--- src/rtl/reg2mem_sequencer.sv ---
// reg2mem_sequencer: turns WRITE/READ/COPY/SWAP requests into timed
// reg2mem opcode sequences and returns the sampled result.
//
// Handshakes: a transfer happens on a rising edge where valid and ready are
// both high. The request side is ready only in IDLE. The response side holds
// rsp_valid and a stable rsp_data until rsp_ready is seen.
module reg2mem_sequencer #(
  parameter int unsigned HOLD_CYCLES = 2,
  parameter logic [3:0]  R0          = 4'd14,
  parameter logic [3:0]  R1          = 4'd15
) (
  input  logic       clk,
  input  logic       rst,
  input  logic       req_valid,
  output logic       req_ready,
  input  logic [1:0] req_cmd,
  input  logic [3:0] req_a,
  input  logic [3:0] req_b,
  input  logic [3:0] req_data,
  output logic [9:0] opcode,
  input  logic [3:0] res,
  output logic       rsp_valid,
  input  logic       rsp_ready,
  output logic [3:0] rsp_data,
  output logic       busy,
  output logic [1:0] dbg_state
);

  localparam logic [9:0] IDLE_OP   = 10'b11_0000_0000;
  localparam logic [3:0] HOLD_LAST = 4'(HOLD_CYCLES - 1);

  localparam logic [1:0] CMD_WRITE = 2'b00;
  localparam logic [1:0] CMD_READ  = 2'b01;
  localparam logic [1:0] CMD_COPY  = 2'b10;
  localparam logic [1:0] CMD_SWAP  = 2'b11;

  typedef enum logic [1:0] {
    S_IDLE  = 2'd0,
    S_ISSUE = 2'd1,
    S_RESP  = 2'd2
  } state_t;

  state_t     r_state;
  logic [2:0] r_step;
  logic [3:0] r_hold;
  logic [1:0] r_cmd;
  logic [3:0] r_a;
  logic [3:0] r_b;
  logic [3:0] r_data;
  logic [9:0] r_opcode;
  logic       r_req_ready;
  logic       r_rsp_valid;
  logic       r_busy;
  logic [3:0] r_rsp_data;

  logic [2:0] w_step_next;
  logic [2:0] w_last_step;
  logic [3:0] w_rsp_value;

  // Step table: opcode for a given command and step index.
  function automatic logic [9:0] step_op(input logic [1:0] cmd,
                                         input logic [2:0] step,
                                         input logic [3:0] a,
                                         input logic [3:0] b,
                                         input logic [3:0] d);
    logic [9:0] op;
    op = IDLE_OP;
    case (cmd)
      CMD_WRITE: op = {2'b00, d, b};
      CMD_READ:  op = {2'b11, 4'h0, b};
      CMD_COPY: begin
        case (step)
          3'd0:    op = {2'b10, R0, a};
          3'd1:    op = {2'b01, R0, b};
          default: op = {2'b11, 4'h0, b};
        endcase
      end
      default: begin
        case (step)
          3'd0:    op = {2'b10, R0, a};
          3'd1:    op = {2'b10, R1, b};
          3'd2:    op = {2'b01, R0, b};
          default: op = {2'b01, R1, a};
        endcase
      end
    endcase
    return op;
  endfunction

  // Index of the final step and the response value for the latched command.
  always_comb begin
    w_step_next = r_step + 3'd1;
    w_last_step = 3'd0;
    w_rsp_value = 4'd0;
    case (r_cmd)
      CMD_WRITE: begin
        w_last_step = 3'd0;
        w_rsp_value = r_data;
      end
      CMD_READ: begin
        w_last_step = 3'd0;
        w_rsp_value = res;
      end
      CMD_COPY: begin
        w_last_step = 3'd2;
        w_rsp_value = res;
      end
      default: begin
        w_last_step = 3'd3;
        w_rsp_value = 4'd0;
      end
    endcase
  end

  // Sequencer FSM: accept, issue each step for HOLD_CYCLES cycles, respond.
  always_ff @(posedge clk) begin
    if (rst) begin
      r_state     <= S_IDLE;
      r_step      <= 3'd0;
      r_hold      <= 4'd0;
      r_cmd       <= 2'd0;
      r_a         <= 4'd0;
      r_b         <= 4'd0;
      r_data      <= 4'd0;
      r_opcode    <= IDLE_OP;
      r_req_ready <= 1'b1;
      r_rsp_valid <= 1'b0;
      r_busy      <= 1'b0;
      r_rsp_data  <= 4'd0;
    end else begin
      case (r_state)
        S_IDLE: begin
          if (req_valid && r_req_ready) begin
            r_cmd       <= req_cmd;
            r_a         <= req_a;
            r_b         <= req_b;
            r_data      <= req_data;
            r_step      <= 3'd0;
            r_hold      <= 4'd0;
            r_opcode    <= step_op(req_cmd, 3'd0, req_a, req_b, req_data);
            r_req_ready <= 1'b0;
            r_busy      <= 1'b1;
            r_state     <= S_ISSUE;
          end
        end
        S_ISSUE: begin
          if (r_hold == HOLD_LAST) begin
            r_hold <= 4'd0;
            if (r_step == w_last_step) begin
              // res reflects the read opcode that has just been held.
              r_rsp_data  <= w_rsp_value;
              r_rsp_valid <= 1'b1;
              r_opcode    <= IDLE_OP;
              r_state     <= S_RESP;
            end else begin
              r_step   <= w_step_next;
              r_opcode <= step_op(r_cmd, w_step_next, r_a, r_b, r_data);
            end
          end else begin
            r_hold <= r_hold + 4'd1;
          end
        end
        S_RESP: begin
          if (rsp_ready) begin
            r_rsp_valid <= 1'b0;
            r_req_ready <= 1'b1;
            r_busy      <= 1'b0;
            r_state     <= S_IDLE;
          end
        end
        default: begin
          r_opcode    <= IDLE_OP;
          r_req_ready <= 1'b1;
          r_rsp_valid <= 1'b0;
          r_busy      <= 1'b0;
          r_state     <= S_IDLE;
        end
      endcase
    end
  end

  assign opcode    = r_opcode;
  assign req_ready = r_req_ready;
  assign rsp_valid = r_rsp_valid;
  assign rsp_data  = r_rsp_data;
  assign busy      = r_busy;
  assign dbg_state = r_state;

endmodule

--- config.mk ---
export PLATFORM = asap7
export DESIGN_NAME = reg2mem_sequencer
export DESIGN_NICKNAME = d
export VERILOG_FILES = /design/src/rtl/reg2mem_sequencer.sv
export SDC_FILE = /design/constraint.sdc
export NUM_CORES = 1
export LEC_CHECK = 0
export BUFFER_PORTS_ARGS = -buffer_cell BUFx4_ASAP7_75t_R
export CORE_ASPECT_RATIO = 1.5
export CORE_MARGIN = 3
export CORE_UTILIZATION = 31
export CORNER = BC
export DETAILED_ROUTE_END_ITERATION = 12
export GPL_TIMING_DRIVEN = 0
export HOLD_SLACK_MARGIN = 6.0
export SLEW_MARGIN = 10
export SYNTH_ARGS = -nofsm -noshare
export SYNTH_HDL_FRONTEND = slang
export SYNTH_SLANG_ARGS = --single-unit
--- constraint.sdc ---
# times in ps, capacitances in fF
create_clock -name clk -period 410 [get_ports clk]
set_clock_uncertainty 15 [all_clocks]
set_input_delay 82 -clock clk [delete_from_list [all_inputs] [get_ports clk]]
set_output_delay 82 -clock clk [all_outputs]
set_load 5 [all_outputs]
# ---- Word-level counts from Yosys, hierarchy flattened
# Cells that the tools add are included.
dict set report totals {
  ramBits 0
  n_memories 0
  romBits 0
  reg_bits 40
  elab_cells 78
  latch_bits 0
}
dict set report op_classes {
  bitwise_logic 3
  n_addsub 2
  n_eq_ne 14
  n_reduce_logical 16
  n_lt_le_gt_ge 0
  shifts 0
  n_mux 31
  n_mul 0
  div_mod_pow 0
}
# operator n
set ops {}
lappend ops {{10-bit one-hot mux with 3 select lines} 3}
lappend ops {{10-bit one-hot mux with 2 select lines} 2}
lappend ops {{10-bit two-way mux} 3}
lappend ops {{4-bit one-hot mux with 2 select lines} 2}
lappend ops {{4-bit AND reduction} 3}
lappend ops {{2-bit inequality test, second input constant} 5}
lappend ops {{3-bit two-way mux} 3}
lappend ops {{1-bit one-hot mux with 3 select lines} 3}
lappend ops {{3-bit AND reduction} 3}
lappend ops {{2-bit two-way mux} 4}
lappend ops {{4-bit two-way mux} 2}
lappend ops {{2-bit by 1-bit equality test with 1-bit output, second input constant} 3}
lappend ops {{2-bit zero test} 3}
lappend ops {{1-bit two-way mux} 6}
lappend ops {{2-bit one-hot mux with 3 select lines} 1}
lappend ops {{3-bit one-hot mux with 2 select lines} 1}
lappend ops {{4-bit by 1-bit adder with 4-bit output, second input constant} 1}
lappend ops {{2-bit equality test, second input constant} 2}
lappend ops {{4-bit by 1-bit equality test with 1-bit output, second input constant} 1}
lappend ops {{2-bit one-hot mux with 2 select lines} 1}
lappend ops {{2-bit AND reduction} 2}
lappend ops {{2-bit OR reduction} 2}
lappend ops {{3-bit by 1-bit adder with 3-bit output, second input constant} 1}
lappend ops {{3-bit by 1-bit equality test with 1-bit output, second input constant} 1}
lappend ops {{other kinds (6)} 8}

# ---- Longest topological paths before layout
dict set report depth {
  word_depth 7
  ltp_mapped 7
}

# ---- Least setup slack after synthesis
# No wires, ideal clock.
dict set report synth_timing {
  path_type {flip-flop to flip-flop}
  start {reg r_step[1]}
  end {reg r_step[1]}
  t_arrival_ps 178.1
  required_ps 379.7
  setup_ps 15.3
  setup_slack_ps 201.6
  stages_incl_launch_ff 7
  n_path_buf 1
  path_cell_list {DFFHQNx1 -> BUFx6f -> AND3x4 -> AOI211x1 -> NAND2x1 -> AO221x1 -> AO32x2}
}
dict set report synth_between {
  elab_chain_cells 4
  word_cells_on_any_way 7
}
# element line_no
set synth_lines {}
lappend synth_lines {{start: declaration} 44} ;# logic [2:0] r_step;
lappend synth_lines {{start signal: assignment} 156} ;# r_step <= w_step_next;
lappend synth_lines {{3-bit by 1-bit adder with 3-bit output} 92} ;# w_step_next = r_step + 3'd1;
lappend synth_lines {{3-bit two-way mux} 149} ;# if (r_step == w_last_step) begin
lappend synth_lines {{3-bit two-way mux} 147} ;# if (r_hold == HOLD_LAST) begin
lappend synth_lines {{3-bit one-hot mux with 2 select lines} 131} ;# case (r_state)
# Several ways; a longest one is shown, not always the timed one. The select of a mux whose other input is x is not followed.
# A chain may end at the register's enable or synchronous reset.

# ---- Final worst setup path
dict set report layout_timing {
  start {reg r_state[1] (netlist: dbg_state[1])}
  end {out dbg_state[1]}
}
# element line_no
set layout_rtl {}
lappend layout_rtl {{start: declaration} 43} ;# state_t r_state;
lappend layout_rtl {{start signal: assignment} 118} ;# r_state <= S_IDLE;
lappend layout_rtl {{start signal: assignment} 143} ;# r_state <= S_ISSUE;
lappend layout_rtl {{start signal: assignment} 154} ;# r_state <= S_RESP;
lappend layout_rtl {{end: declaration} 26} ;# output logic [1:0] dbg_state
# No word-level cell between the ends.

==> reports/metrics.yaml <==
global_routing:
  vias_in_the_first_global_route: 2467
  gr-total-overflow: 0
  gr-usage-all-layers_pct: 3.67
  global_route_wire_length_before_repair_um: 1280
  maximum_number_of_pins_on_one_net_before_global_route_repair: 13
finish:
  nets: 342
  final_core_utilization_pct: 39.8
  filler_cell_count: 560
  share_of_final_layout_standard_cells_stronger_than_drive_strength_1_pct: 44.1
  flow.area_growth_from_synthesis_pct: 23.0
  diodes: 0
hold_path:
  hold_path_class: "register to register"
status:
  outcome: "complete, no violations"
die:
  core_sq_um: 105
  rows: 46
  die_y_um: 18.8
  io_pins: 41
  design.die.area_sq_um: 274
  dieWidth_um: 14.6
  initial_core_utilization_pct: 32.3
clock_tree:
  ctsRootBufferMaster: "BUFx4"
  postCtsHoldBufs: 0
  maximum_buffer_depth_of_the_clock_tree: 2
  cts.repair_timing.setup_buffer_count: 0
  htree_levels: 2
  post_cts_resized: 0
  cts_buffers: 5
  clock_tree_from_tritoncts: "built"
  clkSinkCount: 40
  clkLatencyLatePin_ps: 43
  clkTransAtPathRegs_ps: 17
synthesis:
  synth-seq-area-share_pct: 34.3
  count_of_yosys_warnings_during_synthesis: 1
  synthesis.instances: 274
  synth_area_sq_um: 34.0
  ys_seq_elements: 40
  synthesis.area_per_instance_sq_um: 0.124
  syn_nets: 296
  synthDistinctLibCells: 33
pwr:
  total_power_w: 0.000848
  internal_power_w: 0.000524
  power.ir.vdd_worst_v: 0.00364
  swShare_pct: 38.3
  netSwitchingPower_w: 0.000325
  power_density_mw_per_mm2: 20300
  seqPwrFrac_pct: 30.9
  share_clk_of_total_power_pct: 15.2
  pwr-share-comb_pct: 53.8
  p_leak_nw: 26.4
timing:
  period_share_pct: 57.7
  max_slew_margin_pct: 80.3
  worst_pin_slew_ps: 63.2
  final.hold.worst_slack_ps: 27.8
  fin_tns_setup_ps: 0
  post-route-worst-setup-slack_ps: 173
  drv_slew: 0
  timing.fmax_ghz: 4.23
  timing.final.hold_violations: 0
  timing.final.setup_violations: 0
  final.min_clock_period_ps: 237
  rsz0062_at_grt: "no"
detailed_routing:
  drt_pass_1_iters: 3
  drt_iter0_markers: 85
  wl_per_cell_um: 2.04
  drt_drc_violations_left: 0
  detail-route-antenna-nets: 0
  postRouteWirelength_um: 839
  avgViaCountPerCell: 6.30
  num_vias: 2595
critical_path:
  required_ps: 313
  slowest_library_cell_on_the_worst_path: "DFFHQNx1"
  maximum_fanout_encountered_on_the_critical_timing_path: 4
  timing.critical_path.max_delay_family: "buffers and inverters"
  worstPathBufferInverterCount: 2
  path_cells: "INVx1, BUFx4"
  timing.critical_path.arrival_ps: 140
  setup.worst_path.end_class: "output pin"
  cp-start-kind: "register"
  worstSetupPathType: "register to output pin"
  timing.critical_path.slowest_cell_delay_ps: 46
placement:
  buffer_ports.inserted: 39
  placement.setup.worst_slack_ps: 178
  finalWeightedCongestion: 0.501
  dpl.hpwl_um: 661
job:
  max-cap-violations: 0
## power by group through the flow
stage | combinational (W) | sequential [W] | clock (W)
6_report | 0.000457 | 0.000262 | 0.000129
5_1_grt | 0.000477 | 0.000265 | 0.000135
4_1_cts | 0.000461 | 0.000262 | 0.000131
3_5_place_dp | 0.000459 | 0.000269 | 0
3_3_place_gp | 0.000458 | 0.000269 | 0
2_1_floorplan | 0.000361 | 0.000266 | 0
## cells by family (layout without fill, tap and decap cells)
logic type / count (synthesis) / count (layout) / share of synthesized area (%)
AOI/OAI and AO/OA: 100 / 100 / 33.2
DFF: 40 / 40 / 34.3
xor gates and xnor gates: 6 / 6 / 2.83
and+or+nand+nor: 73 / 73 / 20.3
buffers and inverters: 55 / 101 / 9.38
## cell type report
type                       count  area (sq um)  share of cell area [%]
buffer                        19          1.57                    3.76
clock buffer                   7          1.18                    2.82
tap                           92          2.68                    6.41
multi-input combinational    179          19.2                    45.8
timing repair buffer          39          3.98                    9.51
sequential                    40          11.7                    27.9
inverter                      36          1.62                    3.86
## synth_stat cells
| library cell | instances | area, sq um |
|---|---|---|
| AO221x1 | 3 | 0.437 |
| OR2x2 | 4 | 0.350 |
| OR3x1 | 4 | 0.350 |
| INVx4 | 1 | 0.0875 |
| AO21x1 | 18 | 1.57 |
| BUFx4f | 1 | 0.117 |
| INVx1 | 35 | 1.53 |
| OA211x2 | 29 | 3.38 |
| XNOR2x2 | 4 | 0.642 |
| AND3x1 | 6 | 0.525 |
| AND2x2 | 11 | 0.962 |
| OR4x1 | 4 | 0.408 |
| DFFHQNx1 | 40 | 11.7 |
| AOI21x1 | 6 | 0.700 |
| AO211x2 | 1 | 0.233 |
| NOR3x1 | 2 | 0.321 |
| OA33x2 | 1 | 0.146 |
| OAI22x1 | 2 | 0.292 |
| OA21x2 | 19 | 1.94 |
| AND3x4 | 1 | 0.204 |
| AOI211x1 | 2 | 0.350 |
| BUFx2 | 16 | 1.17 |
| AO32x2 | 1 | 0.131 |
| OAI21x1 | 12 | 1.40 |
| AND5x1 | 2 | 0.233 |
| BUFx6f | 2 | 0.292 |
| XOR2x2 | 2 | 0.321 |
| AND2x4 | 1 | 0.146 |
| OA22x2 | 1 | 0.146 |
| NAND2x1 | 28 | 2.45 |
| AND4x1 | 5 | 0.510 |
| NOR2x1 | 5 | 0.437 |
| AO32x1 | 5 | 0.583 |
## worst paths after layout
check                                          startpoint                endpoint  slack (ps)  depth (start not counted)
worst min-delay path               r_hold[0]$_SDFFE_PP0P_  r_hold[0]$_SDFFE_PP0P_          28                          1
worst max-delay path            dbg_state[1]$_SDFFE_PP0P_            dbg_state[1]         173                          2
worst max register to register     r_step[1]$_SDFFE_PP0P_  r_step[1]$_SDFFE_PP0P_         188                          6
worst min register to register     r_hold[0]$_SDFFE_PP0P_  r_hold[0]$_SDFFE_PP0P_          28                          1
## through the flow
stage / cells / cell area, sq um
final: 412 / 41.9
after global routing: 412 / 41.9
after CTS: 412 / 41.9
after detailed placement: 405 / 40.7
after global placement: 405 / 40.7
after floorplan: 274 / 34.0
## per-layer routing
layer  global-route usage [%]  wire length (um)  up-vias
M1                          -                 -     1050
M2                       6.93               305     1423
M3                       7.57               422       99
M4                       1.74                72       23
M5                       1.52                38        0
M6                          0                 0        0
M7                          0                 0        -
## state kept, by name, indices dropped and copies added, names as in the netlist, 2 cells and up
name,count
r_b,4
r_step,3
r_a,4
r_cmd,2
opcode,10
dbg_state,2
r_data,4
rsp_data,4
r_hold,4
## layout by cell type (no fill, tap or decap), types with 3 or more instances in the layout
cell type	synthesis	routed
AND4x1	5	5
DFFHQNx1	40	40
OA21x2	19	19
AND3x1	6	6
OR4x1	4	4
AO221x1	3	3
XNOR2x2	4	4
AO21x1	18	18
OR2x2	4	4
NAND2x1	28	28
AND2x2	11	11
INVx1	35	35
OA211x2	29	29
AOI21x1	6	6
NOR2x1	5	5
AO32x1	5	5
BUFx2	16	16
BUFx4	0	44
OAI21x1	12	12
OR3x1	4	4
No activity file was read; power rests on OpenSTA's default activity.
